The PDK used here is IHP SG13G2 with a modified .lib file: the timing, capacitance and power values were changed, while the .lef, .gds and wire RC files are unchanged. All results below are for the modified .lib, and differ from what the original PDK gives.

[config.mk]
export PLATFORM = ihp-sg13g2
export DESIGN_NAME = serial_tx_flat
export DESIGN_NICKNAME = d
export VERILOG_FILES = /design/src/rtl/serial_pkg.sv /design/src/rtl/serial_tx_if.sv /design/src/rtl/bit_timer.sv /design/src/rtl/serial_tx.sv /design/src/flat_wrapper.sv
export SDC_FILE = /design/constraint.sdc
export NUM_CORES = 1
export LEC_CHECK = 0
export ABC_AREA = 1
export BUFFER_PORTS_ARGS = -buffer_cell sg13g2_buf_2
export CAP_MARGIN = 0
export CORE_AREA = 22 22 85 88
export DETAILED_ROUTE_END_ITERATION = 12
export DIE_AREA = 0 0 107 110
export LIB_FILES = /design/modified/sg13g2_stdcell_typ_1p20V_25C.lib
export PLACE_DENSITY_LB_ADDON = 0.05
export SYNTH_ARGS = -nofsm -noshare
export SYNTH_HDL_FRONTEND = slang
export SYNTH_SLANG_ARGS = --single-unit
[constraint.sdc]
create_clock -name clk -period 1.15 [get_ports clk]
set_input_delay 0.115 -clock clk [delete_from_list [all_inputs] [get_ports clk]]
set_output_delay 0.115 -clock clk [all_outputs]
set_load 0.05 [all_outputs]
[src/rtl/serial_pkg.sv]
// Shared types and line levels for the serial transmit path.
//   tx_state_t  : transmitter FSM states
//   LINE_IDLE   : level of the serial line between frames (also the stop bit)
//   START_LEVEL : level of the start bit
package serial_pkg;

   typedef enum logic [1:0] {
      IDLE  = 2'd0,
      START = 2'd1,
      DATA  = 2'd2,
      STOP  = 2'd3
   } tx_state_t;

   localparam logic LINE_IDLE   = 1'b1;
   localparam logic START_LEVEL = 1'b0;

endpackage

[src/rtl/serial_tx_if.sv]
// Word handshake between a producer and the serial transmitter.
//   tx_data  : word to send, sampled only when tx_valid && tx_ready
//   tx_valid : producer has a word on tx_data
//   tx_ready : transmitter can accept a word this cycle
// Modports: master = producer side, slave = transmitter side.
interface serial_tx_if #(
   parameter int unsigned DATA_W = 8
);

   logic [DATA_W-1:0] tx_data;
   logic              tx_valid;
   logic              tx_ready;

   modport master (
      output tx_data,
      output tx_valid,
      input  tx_ready
   );

   modport slave (
      input  tx_data,
      input  tx_valid,
      output tx_ready
   );

endinterface

[src/rtl/bit_timer.sv]
// Bit-period divider for the serial transmitter.
//   clk      : rising-edge clock
//   rst      : asynchronous active-high reset
//   run      : count this cycle (frame in progress and enabled)
//   clear    : force the divider back to zero
//   bit_tick : one-cycle pulse in the last clk cycle of each bit period
module bit_timer #(
   parameter int unsigned CLKS_PER_BIT = 4
) (
   input  logic clk,
   input  logic rst,
   input  logic run,
   input  logic clear,
   output logic bit_tick
);

   localparam int unsigned DivW = (CLKS_PER_BIT > 1) ? $clog2(CLKS_PER_BIT) : 1;
   localparam logic [DivW-1:0] DivMax = DivW'(CLKS_PER_BIT - 1);

   logic [DivW-1:0] div_q, div_d;

   // Tick only while running, so a paused divider never ends a bit.
   assign bit_tick = run && (div_q == DivMax);

   always_comb begin
      div_d = div_q;
      if (clear) begin
         div_d = '0;
      end else if (bit_tick) begin
         div_d = '0;
      end else if (run) begin
         div_d = div_q + DivW'(1);
      end
   end

   always_ff @(posedge clk or posedge rst) begin
      if (rst) begin
         div_q <= '0;
      end else begin
         div_q <= div_d;
      end
   end

endmodule

[src/rtl/serial_tx.sv]
// Parallel-to-serial transmitter: start bit (low), DATA_W data bits LSB
// first, stop bit (high); each bit held CLKS_PER_BIT cycles on tx_out.
//   clk    : rising-edge clock
//   rst    : asynchronous active-high reset
//   enable : low pauses the block (frame stretched, no accepts)
//   tx_if  : word handshake (slave side)
//   tx_out : registered serial line, idles high
//   busy   : a frame is in progress
module serial_tx
   import serial_pkg::*;
#(
   parameter int unsigned DATA_W       = 8,
   parameter int unsigned CLKS_PER_BIT = 4
) (
   input  logic         clk,
   input  logic         rst,
   input  logic         enable,
   serial_tx_if.slave   tx_if,
   output logic         tx_out,
   output logic         busy
);

   localparam int unsigned CntW = (DATA_W > 1) ? $clog2(DATA_W) : 1;
   localparam logic [CntW-1:0] CntLast = CntW'(DATA_W - 1);

   tx_state_t         state_q, state_d;
   logic [DATA_W-1:0] shift_q, shift_d;
   logic [CntW-1:0]   cnt_q, cnt_d;
   logic              tx_out_q, tx_out_d;
   logic              accept;
   logic              run;
   logic              bit_tick;

   assign tx_if.tx_ready = (state_q == IDLE) && enable;
   assign accept         = tx_if.tx_valid && tx_if.tx_ready;
   assign busy           = (state_q != IDLE);
   assign run            = busy && enable;
   assign tx_out         = tx_out_q;

   bit_timer #(
      .CLKS_PER_BIT (CLKS_PER_BIT)
   ) u_bit_timer (
      .clk      (clk),
      .rst      (rst),
      .run      (run),
      .clear    (accept),
      .bit_tick (bit_tick)
   );

   always_comb begin
      state_d = state_q;
      shift_d = shift_q;
      cnt_d   = cnt_q;
      unique case (state_q)
         IDLE: begin
            if (accept) begin
               state_d = START;
               shift_d = tx_if.tx_data;
               cnt_d   = '0;
            end
         end
         START: begin
            if (bit_tick) state_d = DATA;
         end
         DATA: begin
            if (bit_tick) begin
               if (cnt_q == CntLast) begin
                  state_d = STOP;
               end else begin
                  shift_d = shift_q >> 1;
                  cnt_d   = cnt_q + CntW'(1);
               end
            end
         end
         STOP: begin
            if (bit_tick) state_d = IDLE;
         end
         default: state_d = IDLE;
      endcase
   end

   // Line level is decoded from the next state so it registers together with
   // the state change; the start bit appears the cycle after the accept edge.
   always_comb begin
      tx_out_d = LINE_IDLE;
      unique case (state_d)
         IDLE:    tx_out_d = LINE_IDLE;
         START:   tx_out_d = START_LEVEL;
         DATA:    tx_out_d = shift_d[0];
         STOP:    tx_out_d = LINE_IDLE;
         default: tx_out_d = LINE_IDLE;
      endcase
   end

   always_ff @(posedge clk or posedge rst) begin
      if (rst) begin
         state_q  <= IDLE;
         shift_q  <= '0;
         cnt_q    <= '0;
         tx_out_q <= LINE_IDLE;
      end else begin
         state_q  <= state_d;
         shift_q  <= shift_d;
         cnt_q    <= cnt_d;
         tx_out_q <= tx_out_d;
      end
   end

endmodule

[src/flat_wrapper.sv]
// flat-port wrapper written by rule: the top's interface ports become plain ports
module serial_tx_flat import serial_pkg::*;
#(
   parameter int unsigned DATA_W       = 8,
   parameter int unsigned CLKS_PER_BIT = 4
)
  (clk, rst, enable, tx_out, busy, tx_if_tx_data, tx_if_tx_valid, tx_if_tx_ready);
  serial_tx_if #(.DATA_W(DATA_W)) tx_if_i ();
  input  logic clk;
  input  logic rst;
  input  logic enable;
  output logic tx_out;
  output logic busy;
  input wire logic [$bits(tx_if_i.tx_data)-1:0] tx_if_tx_data;
  input wire logic [$bits(tx_if_i.tx_valid)-1:0] tx_if_tx_valid;
  output wire logic [$bits(tx_if_i.tx_ready)-1:0] tx_if_tx_ready;
  assign tx_if_i.tx_data = tx_if_tx_data;
  assign tx_if_i.tx_valid = tx_if_tx_valid;
  assign tx_if_tx_ready = tx_if_i.tx_ready;
  serial_tx #(.DATA_W(DATA_W), .CLKS_PER_BIT(CLKS_PER_BIT)) u_core (.clk(clk), .rst(rst), .enable(enable), .tx_if(tx_if_i), .tx_out(tx_out), .busy(busy));
endmodule
[ihp-sg13g2_excerpts/config.mk]
# Some lines of ihp-sg13g2/config.mk
# A value set with ?= is a default, which the design's own settings replace.
export DONT_USE_CELLS += \
sg13g2_lgcp_1 \
sg13g2_sighold \
sg13g2_slgcp_1 \
sg13g2_dfrbp_2
export IO_PLACER_V ?= Metal2
export IO_PLACER_H ?= Metal3
export MIN_ROUTING_LAYER    ?= Metal2
export MAX_ROUTING_LAYER    ?= Metal5
[ihp-sg13g2_excerpts/tech.lef]
# Some lines of ihp-sg13g2/lef/sg13g2_tech.lef
LAYER Metal1
  TYPE ROUTING ;
  DIRECTION HORIZONTAL ;
  PITCH 0.42 ;
  WIDTH 0.16 ;
END Metal1
LAYER Metal2
  TYPE ROUTING ;
  DIRECTION VERTICAL ;
  PITCH 0.48 ;
  WIDTH 0.20 ;
END Metal2
LAYER Metal3
  TYPE ROUTING ;
  DIRECTION HORIZONTAL ;
  PITCH 0.42 ;
  WIDTH 0.20 ;
END Metal3
LAYER Metal4
  TYPE ROUTING ;
  DIRECTION VERTICAL ;
  PITCH 0.48 ;
  WIDTH 0.20 ;
END Metal4
LAYER Metal5
  TYPE ROUTING ;
  DIRECTION HORIZONTAL ;
  PITCH 0.42 ;
  WIDTH 0.20 ;
END Metal5
# Some lines of ihp-sg13g2/lef/sg13g2_stdcell.lef
SITE CoreSite
  CLASS CORE ;
  SIZE 0.48 BY 3.78 ;
END CoreSite
[ihp-sg13g2_excerpts/setRC.tcl]
# Some lines of ihp-sg13g2/setRC.tcl
# kohm/um and pF/um, for estimates until the routed wires are extracted.
set_layer_rc -layer Metal2 -resistance 2.53519E-03 -capacitance 1.69121E-04
set_layer_rc -layer Metal3 -resistance 1.54329E-03 -capacitance 1.82832E-04
set_layer_rc -layer Metal4 -resistance 6.31424E-04 -capacitance 1.66454E-04
set_layer_rc -layer Metal5 -resistance 6.84051E-04 -capacitance 8.57431E-05
set_wire_rc -signal -resistance 2.07259E-03 -capacitance 1.73072E-04
set_wire_rc -clock -resistance 2.48603E-03 -capacitance 1.44812E-04
[ihp-sg13g2_excerpts/modified/cells.lib]
/* modified .lib (not the original values) */
/* Excerpt of the modified library that the flow read. Cells: for some kinds of gate, the type with
   the most total area after synthesis of run 1. Some cells of the worst setup path after layout of
   run 1 are included. Delay tables are given for some arcs of that path, cut to the rows and
   columns near its slews and loads. Further tables are examples, with their first few index points
   only. Other cells, attributes and tables are omitted. */
/* /design/modified/sg13g2_stdcell_typ_1p20V_25C.lib (modified) */
library (sg13g2_stdcell_typ_1p20V_25C) {
  delay_model : table_lookup;
  capacitive_load_unit (1,pf);
  leakage_power_unit : "1pW";
  time_unit : "1ns";
  voltage_unit : "1V";
  nom_voltage : 1.2;
  power_lut_template (POWER_7x7ds1) {
    variable_1 : input_transition_time;
    variable_2 : total_output_net_capacitance;
  }
  lu_table_template (TIMING_DELAY_7x7ds1) {
    variable_1 : input_net_transition;
    variable_2 : total_output_net_capacitance;
  }
  power_lut_template (passive_POWER_7x1ds1) {
    variable_1 : input_transition_time;
  }
  cell (sg13g2_a21oi_1) {
    area : 9.072;
    pin (Y) {
      direction : "output";
      function : "!((A1*A2)+B1)";
      timing () {
        related_pin : "A1";
        timing_sense : negative_unate;
        timing_type : combinational;
        cell_fall (TIMING_DELAY_7x7ds1) {
          index_1 ("0.0186, 0.0966");
          index_2 ("0.001, 0.0234");
          values ( \
            "0.049359, 0.167846", \
            "0.0857907, 0.220359" \
          );
        }
      }
    }
    pin (A1) {
      direction : "input";
      capacitance : 0.00247141;
    }
    pin (A2) {
      direction : "input";
      capacitance : 0.00250058;
    }
    pin (B1) {
      direction : "input";
      capacitance : 0.0023602;
    }
  }
  cell (sg13g2_a22oi_1) {
    area : 10.8486;
    cell_leakage_power : 56.9346;
    pin (Y) {
      direction : "output";
      function : "!((A1*A2)+(B1*B2))";
    }
    pin (A1) {
      direction : "input";
      capacitance : 0.00254496;
    }
    pin (A2) {
      direction : "input";
      capacitance : 0.00253847;
    }
    pin (B1) {
      direction : "input";
      capacitance : 0.00249105;
    }
    pin (B2) {
      direction : "input";
      capacitance : 0.00247262;
    }
  }
  cell (sg13g2_and3_1) {
    area : 12.7008;
    cell_leakage_power : 89.4638;
    pin (X) {
      direction : "output";
      function : "(A*B*C)";
      timing () {
        related_pin : "A";
        timing_sense : positive_unate;
        timing_type : combinational;
        cell_rise (TIMING_DELAY_7x7ds1) {
          index_1 ("0.0186, 0.0966");
          index_2 ("0.001, 0.0234");
          values ( \
            "0.0943954, 0.173783", \
            "0.127785, 0.207709" \
          );
        }
      }
    }
    pin (A) {
      direction : "input";
      capacitance : 0.00286536;
    }
    pin (B) {
      direction : "input";
      capacitance : 0.00284128;
    }
    pin (C) {
      direction : "input";
      capacitance : 0.0028504;
    }
  }
  cell (sg13g2_buf_4) {
    area : 14.5152;
    pin (X) {
      direction : "output";
      function : "A";
      timing () {
        related_pin : "A";
        timing_sense : positive_unate;
        timing_type : combinational;
        cell_rise (TIMING_DELAY_7x7ds1) {
          index_1 ("0.0186, 0.0966");
          index_2 ("0.001, 0.0936, 0.156");
          values ( \
            "0.0963733, 0.199202, 0.259072", \
            "0.153084, 0.257521, 0.31708" \
          );
        }
      }
    }
    pin (A) {
      direction : "input";
      capacitance : 0.00348002;
    }
  }
  cell (sg13g2_buf_8) {
    area : 23.5872;
    cell_leakage_power : 401.76;
    pin (X) {
      direction : "output";
      function : "A";
    }
    pin (A) {
      direction : "input";
      capacitance : 0.00805183;
    }
  }
  cell (sg13g2_dfrbpq_1) {
    area : 48.9888;
    cell_leakage_power : 245.048;
    pin (Q) {
      direction : "output";
      function : "IQ";
      timing () {
        related_pin : "CLK";
        timing_sense : non_unate;
        timing_type : rising_edge;
        cell_fall (TIMING_DELAY_7x7ds1) {
          index_1 ("0.0186, 0.0966");
          index_2 ("0.001, 0.0234");
          values ( \
            "0.172799, 0.234212", \
            "0.214921, 0.276475" \
          );
        }
      }
    }
    pin (CLK) {
      direction : "input";
      capacitance : 0.00274198;
      internal_power () {
        rise_power (passive_POWER_7x1ds1) {
          index_1 ("0.0186, 0.0966");
          values ( \
            "0.00817463, 0.00788877" \
          );
        }
      }
    }
    pin (D) {
      direction : "input";
      capacitance : 0.00140542;
    }
    pin (RESET_B) {
      direction : "input";
      capacitance : 0.00503579;
    }
    ff (IQ,IQN) {
      clear : "RESET_B'";
      clocked_on : "CLK";
      next_state : "D";
    }
  }
  cell (sg13g2_inv_1) {
    area : 5.4432;
    cell_leakage_power : 30.2415;
    pin (Y) {
      direction : "output";
      function : "!(A)";
    }
    pin (A) {
      direction : "input";
      capacitance : 0.00309685;
    }
  }
  cell (sg13g2_inv_4) {
    area : 10.8864;
    pin (Y) {
      direction : "output";
      function : "!(A)";
      timing () {
        related_pin : "A";
        timing_sense : negative_unate;
        timing_type : combinational;
        cell_fall (TIMING_DELAY_7x7ds1) {
          index_1 ("0.0186, 0.0966, 0.174");
          index_2 ("0.001, 0.0936");
          values ( \
            "0.0227704, 0.10096", \
            "0.0447724, 0.164748", \
            "0.0559075, 0.212278" \
          );
        }
      }
    }
    pin (A) {
      direction : "input";
      capacitance : 0.0121188;
    }
  }
  cell (sg13g2_nand2_1) {
    area : 7.2576;
    cell_leakage_power : 51.9972;
    pin (Y) {
      direction : "output";
      function : "!(A*B)";
      internal_power () {
        related_pin : "B";
        rise_power (POWER_7x7ds1) {
          index_1 ("0.0186, 0.0966");
          index_2 ("0.001, 0.0234");
          values ( \
            "0.00193733, 0.00208386", \
            "0.00178582, 0.00194866" \
          );
        }
      }
    }
    pin (A) {
      direction : "input";
      capacitance : 0.00334768;
    }
    pin (B) {
      direction : "input";
      capacitance : 0.00345462;
    }
  }
  cell (sg13g2_nand2_2) {
    area : 10.8864;
    pin (Y) {
      direction : "output";
      function : "!(A*B)";
      timing () {
        related_pin : "B";
        timing_sense : negative_unate;
        timing_type : combinational;
        cell_fall (TIMING_DELAY_7x7ds1) {
          index_1 ("0.0186, 0.0966");
          index_2 ("0.001, 0.0468, 0.078");
          values ( \
            "0.0308566, 0.12253, 0.183703", \
            "0.0527671, 0.156541, 0.218372" \
          );
        }
      }
    }
    pin (A) {
      direction : "input";
      capacitance : 0.00648628;
    }
    pin (B) {
      direction : "input";
      capacitance : 0.00662723;
    }
  }
  cell (sg13g2_nor2_1) {
    area : 7.2576;
    cell_leakage_power : 57.2172;
    pin (Y) {
      direction : "output";
      function : "!(A+B)";
    }
    pin (A) {
      direction : "input";
      capacitance : 0.0035576;
    }
    pin (B) {
      direction : "input";
      capacitance : 0.0034153;
    }
  }
  cell (sg13g2_nor2_2) {
    area : 10.8864;
    pin (Y) {
      direction : "output";
      function : "!(A+B)";
      timing () {
        related_pin : "A";
        timing_sense : negative_unate;
        timing_type : combinational;
        cell_rise (TIMING_DELAY_7x7ds1) {
          index_1 ("0.0186, 0.0966, 0.174");
          index_2 ("0.001, 0.0234");
          values ( \
            "0.0370309, 0.0998308", \
            "0.0589644, 0.128684", \
            "0.070115, 0.151086" \
          );
        }
      }
    }
    pin (A) {
      direction : "input";
      capacitance : 0.00678988;
    }
    pin (B) {
      direction : "input";
      capacitance : 0.00655705;
    }
  }
  cell (sg13g2_o21ai_1) {
    area : 9.072;
    cell_leakage_power : 83.5824;
    pin (Y) {
      direction : "output";
      function : "!((A1+A2)*B1)";
      timing () {
        related_pin : "A1";
        timing_sense : negative_unate;
        timing_type : combinational;
        cell_rise (TIMING_DELAY_7x7ds1) {
          index_1 ("0.0186, 0.0966");
          index_2 ("0.001, 0.0234, 0.039");
          values ( \
            "0.0588205, 0.196792, 0.291266", \
            "0.0839065, 0.225308, 0.320031" \
          );
        }
      }
      internal_power () {
        related_pin : "B1";
        rise_power (POWER_7x7ds1) {
          index_1 ("0.0186, 0.0966, 0.174");
          index_2 ("0.001, 0.0234, 0.039");
          values ( \
            "0.00126008, 0.0016422, 0.00163653", \
            "0.00114597, 0.00146658, 0.00149558", \
            "0.00125629, 0.00135895, 0.00146041" \
          );
        }
      }
    }
    pin (A1) {
      direction : "input";
      capacitance : 0.0034727;
    }
    pin (A2) {
      direction : "input";
      capacitance : 0.00344082;
    }
    pin (B1) {
      direction : "input";
      capacitance : 0.00330592;
    }
  }
  cell (sg13g2_xnor2_1) {
    area : 14.5152;
    cell_leakage_power : 155.814;
    pin (Y) {
      direction : "output";
      function : "!(A^B)";
      timing () {
        related_pin : "A";
        timing_sense : non_unate;
        timing_type : combinational;
        cell_rise (TIMING_DELAY_7x7ds1) {
          index_1 ("0.0186, 0.0966, 0.174");
          index_2 ("0.001, 0.0234, 0.039");
          values ( \
            "0.0516763, 0.177094, 0.26253", \
            "0.0778409, 0.207654, 0.293435", \
            "0.0940948, 0.234049, 0.320571" \
          );
        }
      }
    }
    pin (A) {
      direction : "input";
      capacitance : 0.00500339;
    }
    pin (B) {
      direction : "input";
      capacitance : 0.0045286;
    }
  }
}
Results with the modified .lib:
# Word-level counts from Yosys, hierarchy flattened
# Index checks and enable logic that the tools add are counted.
# op_classes
n_addsub,2
n_eq_ne,11
n_mux,18
n_reduce_logical,11
# op_table
cell,count
$mux 8,3
$mux 2,8
$pmux 8 s2,1
$eq 2x2->1 const B,5
$mux 3,3
$pmux 2 s4,1
$pmux 3 s2,1
$eq 2x1->1 const B,2
$logic_and 1x1->1,4
$logic_not 2->1,2
$ne 2x1->1 const B,2
$reduce_and 4->1,1
$reduce_bool 2->1,2
$add 3x1->3 const B,1
$eq 3x3->1 const B,1
$pmux 1 s3,1
$reduce_bool 3->1,1
$add 2x1->2 const B,1
$ne 2x2->1 const B,1
$reduce_or 2->1,1
# word_totals
reg_bits,16
input_bits,12
word_cells,48

# Logic depth before layout (Yosys ltp)
# Gate-level depths: netlist of run 1.
# depth
depth_word,8
depth_mapped,9

# Hierarchy
# Synthesis of run 1 repeated with hierarchy kept, for this count alone.
# unflattened
cells_unflattened,92
area_unflattened_um2,1460.4
# by_module_without_submodules
module,n_inst,cells_per_inst,area_per_inst_um2,seq_area_each_um2
serial_tx,1,79,1278.9,685.8
bit_timer,1,13,181.4,98.0

# Worst setup path before layout of run 1
# OpenSTA, ideal clock, no wires.
# synth_path
kind,register to register
startpoint,register u_core.state_q[0]
endpoint,register u_core.cnt_q[2]
setup_ps,141
t_arrival_ps,1097
required_ps,1009
path_slack_ps,-88
path_stages_with_launch,9
synth_period_minus_slack_ps,1238
cell_sequence,dfrbpq_1 -> nor2_2 -> inv_2 -> nor2_2 -> nand2_2 -> nand2_2 -> buf_8 -> nand2b_2 -> a21oi_2
# synth_between
elab_chain_cells,5
elab_cells_between_ends,13
cone_classes,4 x eq/ne; 1 x mux; 8 x reduce/logical
# synth_lines
element,line_no,rtl
"start, declared",serial_tx.sv:26,"tx_state_t state_q, state_d;"
"start signal, assigned",serial_tx.sv:102,state_q <= state_d;
$reduce_bool 2->1,serial_tx.sv:36,assign busy = (state_q != IDLE);
net busy,flat_wrapper.sv:13,output logic busy;
$logic_and 1x1->1,serial_tx.sv:37,assign run = busy && enable;
$logic_and 1x1->1,bit_timer.sv:23,assign bit_tick = run && (div_q == DivMax);
$ne 2x1->1 (no source line),--,
$reduce_and 4->1 (no source line),--,
"end signal, assigned",serial_tx.sv:104,cnt_q <= cnt_d;
"end, declared",serial_tx.sv:28,"logic [CntW-1:0] cnt_q, cnt_d;"
# The timed path passes the listed nets, and every way through them passes these cells.
# A chain may end at the register's enable or synchronous reset.

# Final worst setup path of run 1
# layout_path
startpoint,register u_core.state_q[1]
endpoint,register u_core.cnt_q[0]
# layout_between
elab_chain_cells,5
elab_cells_between_ends,13
cone_classes,4 x eq/ne; 1 x mux; 8 x reduce/logical
# layout_lines
element,line_no
$logic_not 2->1 / $reduce_bool 2->1 (equally long branches),"serial_tx.sv:34, serial_tx.sv:54, serial_tx.sv:36"
$logic_and 1x1->1 (on tied branches),"serial_tx.sv:34, serial_tx.sv:37"
$logic_and 1x1->1 (on tied branches),"serial_tx.sv:35, bit_timer.sv:23"
$ne 2x1->1 (no source line),--
$reduce_and 4->1 (no source line),--
# Several ways; a longest one is shown, not always the timed one.

# Cells and area after synthesis of run 1, for the excerpt's cell types
# synth_cell_usage
cell_type,count,area_um2
dfrbpq_1,16,783.8
nand2_1,13,94.3
o21ai_1,10,90.7
inv_1,15,81.6
a22oi_1,6,65.1
nor2_1,8,58.1
nand2_2,3,32.7
nor2_2,3,32.7
buf_8,1,23.6
a21oi_1,2,18.1
xnor2_1,1,14.5
and3_1,1,12.7
types not in the excerpt (7),14,141.5
all cells,93,1449.5

# Slew, load and delay along the final worst setup path of run 1
# Extracted parasitics: loads include the wires, and delays are computed at the effective capacitance, not at the whole load.
# layout_launch
kind,register to register
launch_clock_arrival_ns,0.2522
# layout_arcs
cell_type,arc,edges,wire_delay_in_ns,input_transition_ns,fanout,load_pF,arc_delay_ns
dfrbpq_1,CLK to Q,rise to fall,0.0000,0.0630,4,0.0204,0.2498
nor2_2,B to Y,fall to rise,0.0003,0.0787,3,0.0202,0.1072
inv_4,A to Y,rise to fall,0.0001,0.0988,2,0.0106,0.0576
nor2_2,A to Y,fall to rise,0.0001,0.0379,2,0.0119,0.0738
nand2_2,B to Y,rise to fall,0.0001,0.0645,5,0.0294,0.1047
nand2_2,A to Y,fall to rise,0.0007,0.0915,4,0.0260,0.0792
buf_4,A to X,rise to rise,0.0003,0.0672,8,0.0420,0.1772
a21oi_1,A1 to Y,rise to fall,0.0003,0.0785,1,0.0026,0.0868
# layout_path_end
t_arrival_ns,1.1904
required_ns,1.2835
path_slack_ns,0.0931

Results with the modified .lib:
==> results of run 1 <==
## how the worst max path moves through the flow
stage                                          endpoint  cells after the start  slack (ns)
after CTS                                tx_if_tx_ready                      4        0.06
after global placement      u_core.cnt_q[0]$_DFFE_PP0P_                      7        0.09
after global routing        u_core.cnt_q[0]$_DFFE_PP0P_                      7       0.003
after floorplan             u_core.cnt_q[2]$_DFFE_PP0P_                      8       -0.02
final                       u_core.cnt_q[0]$_DFFE_PP0P_                      7        0.09
after detailed placement  u_core.shift_q[4]$_DFFE_PP0P_                      6        0.06
## cells in the mapped netlist, drive strengths merged
| library cell | n | area, um2 |
|---|---|---|
| dfrbpq | 16 | 784 |
| nand2 | 16 | 127 |
| and3 | 1 | 12.7 |
| buf | 2 | 32.7 |
| inv | 16 | 88.9 |
| a21oi | 4 | 47.2 |
| xnor2 | 1 | 14.5 |
| nor2b | 2 | 18.1 |
| a22oi | 6 | 65.1 |
| nand2b | 3 | 32.7 |
| o21ai | 10 | 90.7 |
| nor2 | 11 | 90.7 |
| nand3 | 5 | 45.4 |
## worst max-delay path: cells and delay by family, from the launching register on
kind,cells,cell delay (ns)
simple gates,4,0.36
flops,1,0.25
buf+inv,2,0.24
compound gates,1,0.09
## where the power goes
group          internal (W)  switching [W]
Clock             0.0000732       0.000129
Combinational      0.000178       0.000338
Sequential         0.000833       0.000115
## layout make-up
class | instances | area [um2] | area share, %
timing repair buffer | 21 | 220 | 12.8
sequential | 16 | 789 | 46.0
multi-input combinational | 59 | 548 | 31.9
inverter | 16 | 92.5 | 5.39
clock buffer | 8 | 67.1 | 3.91
## per-layer routing
metal   track usage [%]  up-vias  share of wire [%]
Metal5                0        -                  0
Metal4                0        0               0.71
Metal3             6.08        4                 49
Metal2             7.15      273                 50
Metal1                -      360                  -
## repair_timing
action	CTS	global route
hold endpoints to repair	0	1
setup endpoints to repair	0	9
hold buffers	0	1
resized for setup	0	4
## sequential cells by signal, indices dropped and copies added (netlist names)
signal / cells
u_core.u_bit_timer.div_q: 2
u_core.tx_out: 1
u_core.shift_q: 8
u_core.cnt_q: 3
u_core.state_q: 2
## per-stage QoR
step | area, um2 | instances | total power, W | util, % | TNS [ns]
3_5_place_dp | 1620 | 111 | 0.00147 | 40.1 | 0
2_1_floorplan | 1460 | 93 | 0.00133 | - | -0.0407
4_1_cts | 1690 | 119 | 0.00167 | 41.8 | 0
3_3_place_gp | 1620 | 111 | 0.00147 | 40.1 | 0
6_report | 1720 | 120 | 0.00167 | 42.5 | 0
5_1_grt | 1720 | 120 | 0.00179 | 42.5 | 0
## logic make-up after synthesis
group | count (synthesis) | share of synthesized area (%)
compound gates | 20 | 14.0
xor+xnor | 1 | 1.00
buf+inv | 18 | 8.39
flops | 16 | 54.1
simple gates | 38 | 22.5
==> reports/qor.csv, run 1 <==
stage;metric;value;unit
run_status;outcome;finished clean;
worst_setup_path;reg2reg start;u_core.state_q[1]$_DFF_PP0_;
routing;DR WL Metal3;1250;um
power_and_ir_drop;Max VDD drop;7220;uV
layout;commonest non-fill, non-tap cells in the layout;buf_2, inv_1, nand2_1, dfrbpq_1, o21ai_1;
layout;number of fill cells;268;
layout;Nets;131;
worst_setup_path;Setup crit end kind;flip-flop;
floorplanning;I/O pins;15;
worst_setup_path;reg2reg end;u_core.cnt_q[0]$_DFFE_PP0P_;
sta;Hold WS;0.102;ns
power_and_ir_drop;Power Dens Cells;971;nW/um2
routing;detailed-routing wirelength on Metal2;1270;um
clock_network;Num CTS Buffers;5;
synthesis;Ys Warns;1;
clock_network;H-tree levels;2;
worst_setup_path;startpoint types;flip-flop;
synthesis;Syn Std Cell Area;1450;um2
grt;first-pass GRT wire length;3990;um
floorplanning;total core area;4040;um2
sta;Worst Setup Slack, final;0.0931;ns
routing;Via Count;637;
grt;total track usage;3.29;%
routing;1st-pass router iterations;4;
sta;max-fanout violation count;0;
worst_setup_path;worst stage delay on the critical path;0.25;ns
floorplanning;die area;11800;um2
routing;Metal4 wire len;18;um
place;RD Place Congestion;0.477;
sta;Final Setup Violations;0;
grt;GR Overflow Total;0;
routing;Avg WL per Cell;21.2;um
routing;DRC Markers;0;
job;Maximum Capacitance Violations;0;
worst_setup_path;r2r setup slk;0.09;ns
floorplanning;Die Span Y;110;um
layout;Area Growth Syn to Fin;18.4;%
synthesis;count of different cell masters after synthesis;19;
clock_network;clock latency on the worst-skew pair;0.26;ns
routing;DR iter-0 viols;16;
routing;post-DR vias/cell;5.31;
sta;max frequency;0.946;GHz
sta;crit share post-route;91.9;%
clock_network;Worst-path clk slew;0.07;ns
min_path;min-delay src;tx_if_tx_data[5];
layout;antenna cells;0;
grt;vias in the first global route;695;
clock_network;Setup Buffers After CTS;0;
grt;initial antenna violation count;0;
routing;Antenna Violating Nets Remaining;0;
worst_setup_path;worst reg-to-reg path cell count;7;
clock_network;clock sink count;16;
floorplanning;Well Taps;0;
worst_setup_path;CP Data Required Time;1.28;ns
sta;RSZ-0062 raised after global routing;no;
place;I/O Buffers;14;
clock_network;root buffer cell;buf_2;
routing;total detailed-routing wirelength;2540;um
place;pre-CTS worst setup slack;0.0570;ns
floorplanning;die width;107;um
clock_network;CTS tree;done;
synthesis;syn nets;105;
sta;min Tclk post-route;1.06;ns
layout;commonest non-fill, non-tap cell in the layout;buf_2;
layout;share of cells above drive strength 1;30.8;%
place;hpwl dp;1930;um
grt;pin count of the biggest net entering global routing;9;
synthesis;Seq/Total Area, Yosys;54.1;%
worst_setup_path;critical-path maximum fanout;8;
clock_network;Clock Tree Buf Depth;2;
worst_setup_path;Worst setup startpoint;u_core.state_q[1]$_DFF_PP0_;
sta;Slew HR;93.0;%
min_path;hold path endpoint;u_core.shift_q[5]$_DFFE_PP0P_;
min_path;Hold Path Cell Cnt;3;
sta;clk_skew;0.0119;ns
synthesis;Avg Synthesized Cell Area;15.6;um2
sta;Fin. Hold Viols;0;
synthesis;Gate Count Post-Synth;93;
sta;Slew @ Worst Pin;0.176;ns
floorplanning;FP Rows;17;
sta;fin. max-slew vios;0;
worst_setup_path;critical-path cell list;nor2_2 -> inv_4 -> nor2_2 -> nand2_2 -> nand2_2 -> buf_4 -> a21oi_1;
min_path;Hold Crit Class;in2reg;
floorplanning;initial core utilization;35.9;%
power_and_ir_drop;Leak Pwr;71.3;nW
worst_setup_path;critical path type;reg2reg;
synthesis;Synth Register Bits;16;
worst_setup_path;arrival time worst endpoint;1.19;ns
worst_setup_path;slowest CP cell;dfrbpq_1;
No activity file was read; power rests on OpenSTA's default activity.
==> inputs of run 2 (changes only) <==
--- a/constraint.sdc
+++ b/constraint.sdc
@@ -3,2 +3,2 @@
 set_output_delay 0.115 -clock clk [all_outputs]
-set_load 0.05 [all_outputs]
+set_load 0.01 [all_outputs]
Results with the modified .lib:
==> reports/qor.csv, run 2 (synthesis gave the netlist of run 1 again) <==
stage;metric;value;unit;change
floorplanning;I/O pins;15;;unchanged
place;RD Place Congestion;0.486;;+1.9%
layout;commonest non-fill, non-tap cells in the layout;buf_2, inv_1, dfrbpq_1, nand2_1, o21ai_1;;
clock_network;Clock Tree Buf Depth;2;;unchanged
layout;Largest Register;u_core.shift_q;;
clock_network;Setup Buffers After CTS;0;;unchanged
clock_network;root buffer cell;buf_2;;
worst_setup_path;slowest CP cell;dfrbpq_1;;
routing;DR WL Metal3;1150;um;-8.1%
clock_network;CTS tree;done;;
power_and_ir_drop;Max VDD drop;5300;uV;-27%
layout;Nets;130;;-0.76%
layout;commonest non-fill, non-tap cell in the layout;buf_2;;
power_and_ir_drop;clock share of power;11.1;%;-1.0 points
sta;Fin Setup TNS;0;ns;unchanged
worst_setup_path;critical path type;reg2reg;;
worst_setup_path;critical-path maximum fanout;7;;-1
floorplanning;total core area;4040;um2;unchanged
layout;number of fill cells;270;;+0.75%
floorplanning;Die Span Y;110;um;unchanged
layout;share of cells above drive strength 1;29.3;%;-1.5 points
layout;Area Growth Syn to Fin;14.3;%;
layout;biggest regs;u_core.shift_q x8, u_core.cnt_q x3;;
sta;max frequency;0.963;GHz;+1.8%
sta;Worst Setup Slack, final;0.111;ns;+0.0183 ns
floorplanning;Well Taps;0;;unchanged
routing;detailed-routing wirelength on Metal2;1270;um;unchanged
power_and_ir_drop;Int Power;0.00106;W;-2.7%
min_path;Hold Path Cell Cnt;3;;unchanged
worst_setup_path;worst reg-to-reg path cell count;5;;-2
grt;total track usage;3.28;%;-0.0090 points
worst_setup_path;Buf/Inv on CP;1;;-1
place;pre-CTS worst setup slack;0.0537;ns;-0.00338 ns
power_and_ir_drop;sequential share of power;60.5;%;+3.6 points
routing;DR iter-0 viols;20;;+4
worst_setup_path;startpoint types;flip-flop;;
place;hpwl dp;1880;um;-2.5%
clock_network;clock sink count;16;;unchanged
power_and_ir_drop;total power;0.00156;W;-6.4%
worst_setup_path;arrival time worst endpoint;1.16;ns;-0.03 ns
power_and_ir_drop;Comb power frac;28.4;%;-2.6 points
sta;max-fanout violation count;0;;unchanged
clock_network;Num CTS Buffers;5;;unchanged
routing;1st-pass router iterations;4;;unchanged
worst_setup_path;reg2reg end;u_core.shift_q[5]$_DFFE_PP0P_;;
sta;Slew @ Worst Pin;0.298;ns;+0.122 ns
routing;Metal4 wire len;26;um;+44%
min_path;Hold Crit Class;in2reg;;
worst_setup_path;Setup crit end kind;flip-flop;;
power_and_ir_drop;switching power;0.000505;W;-13%
power_and_ir_drop;switching part of the total;32.4;%;-2.6 points
worst_setup_path;reg2reg start;u_core.state_q[1]$_DFF_PP0_;;
routing;Avg WL per Cell;21.1;um;-0.38%
sta;crit share post-route;90.3;%;-1.6 points
clock_network;H-tree levels;2;;unchanged
floorplanning;initial core utilization;35.9;%;unchanged
routing;Antenna Violating Nets Remaining;0;;unchanged
sta;Fin. Hold Viols;0;;unchanged
grt;first-pass GRT wire length;3960;um;-0.70%
clock_network;clock latency on the worst-skew pair;0.26;ns;about the same
min_path;hold path endpoint;u_core.shift_q[7]$_DFFE_PP0P_;;
routing;post-DR vias/cell;5.40;;+1.7%
sta;clk_skew;0.00584;ns;-0.00603 ns
worst_setup_path;worst stage delay on the critical path;0.25;ns;about the same
sta;min Tclk post-route;1.04;ns;-0.0183 ns
sta;RSZ-0062 raised after global routing;no;;
layout;antenna cells;0;;unchanged
worst_setup_path;Crit path max-delay family;simple AND/OR/NAND/NOR gates;;
grt;pin count of the biggest net entering global routing;9;;unchanged
min_path;min-delay src;tx_if_tx_data[7];;
clock_network;# resized after CTS;0;;unchanged
power_and_ir_drop;Power Dens Cells;942;nW/um2;-3.0%
worst_setup_path;critical-path cell list;nor2_2 -> and3_2 -> buf_1 -> a22oi_1 -> o21ai_1;;
clock_network;Hold Buf Count CTS;0;;unchanged
routing;DRC Markers;0;;unchanged
power_and_ir_drop;Leak Pwr;72.4;nW;+1.5%
clock_network;Worst-path clk slew;0.06;ns;about the same
place;I/O Buffers;14;;unchanged
routing;Via Count;626;;-1.7%
sta;Final Setup Violations;0;;unchanged
job;Maximum Capacitance Violations;0;;unchanged
floorplanning;die width;107;um;unchanged
layout;max FFs per register;8;;unchanged
routing;total detailed-routing wirelength;2450;um;-3.7%
grt;GR Overflow Total;0;;unchanged
worst_setup_path;CP Data Required Time;1.27;ns;about the same
worst_setup_path;r2r setup slk;0.11;ns;+0.02 ns
grt;vias in the first global route;659;;-5.2%
floorplanning;die area;11800;um2;unchanged
sta;Slew HR;88.1;%;-4.9 points
run_status;outcome;finished clean;;
floorplanning;FP Rows;17;;unchanged
grt;initial antenna violation count;0;;unchanged
sta;fin. max-slew vios;0;;unchanged
-- run 2: through the flow --
step / cells / util (%) / instance area, um2 / hold WS, ns
after floorplan: 93 / - / 1450 / 0.212
after global placement: 111 / 39.5 / 1600 / 0.305
after detailed placement: 111 / 39.5 / 1600 / 0.307
after CTS: 116 / 40.6 / 1640 / 0.0230
after global routing: 116 / 41.0 / 1660 / 0.0155
final: 116 / 41.0 / 1660 / 0.0352
-- run 2: how the worst max path moves through the flow --
stage,startpoint,end,cells after the start,slack [ns]
CTS,u_core.state_q[1]$_DFF_PP0_,u_core.shift_q[5]$_DFFE_PP0P_,5,0.04
global placement,u_core.u_bit_timer.div_q[0]$_DFFE_PP0P_,u_core.cnt_q[0]$_DFFE_PP0P_,7,0.1
floorplan,u_core.state_q[0]$_DFF_PP0_,u_core.cnt_q[2]$_DFFE_PP0P_,8,0.19
finish,u_core.state_q[1]$_DFF_PP0_,u_core.shift_q[5]$_DFFE_PP0P_,5,0.11
detailed placement,u_core.state_q[1]$_DFF_PP0_,u_core.shift_q[6]$_DFFE_PP0P_,5,0.05
global route,u_core.state_q[1]$_DFF_PP0_,u_core.tx_out$_DFF_PP1_,9,0.02
-- run 2: power by group through the flow --
stage               Sequential, W  Clock [W]  Combinational [W]
global placement         0.000954          0           0.000434
CTS                      0.000945   0.000179           0.000440
global route             0.000968   0.000204           0.000515
detailed placement       0.000956          0           0.000437
floorplan                0.000924          0           0.000340
finish                   0.000945   0.000174           0.000443
-- run 2: worst min-delay path, cell delays in order --
cell	delay, ns
buf_2	0.08
nand2_1	0.04
o21ai_1	0.03
-- run 2: layout make-up --
type                            instances  area, um2  area share, %
Inverter                               16       88.9           5.37
Sequential cell                        16        786           47.4
Timing Repair Buffer                   20        189           11.4
Multi-Input combinational cell         59        548           33.1
Clock buffer                            5       45.4           2.74
-- run 2: metal layers --
| layer | part of all wire, % | up-vias | track usage, % |
|---|---|---|---|
| Metal3 | 47 | 4 | 5.54 |
| Metal1 | - | 356 | - |
| Metal4 | 1.1 | 0 | 0 |
| Metal5 | 0 | - | 0 |
| Metal2 | 52 | 266 | 7.80 |
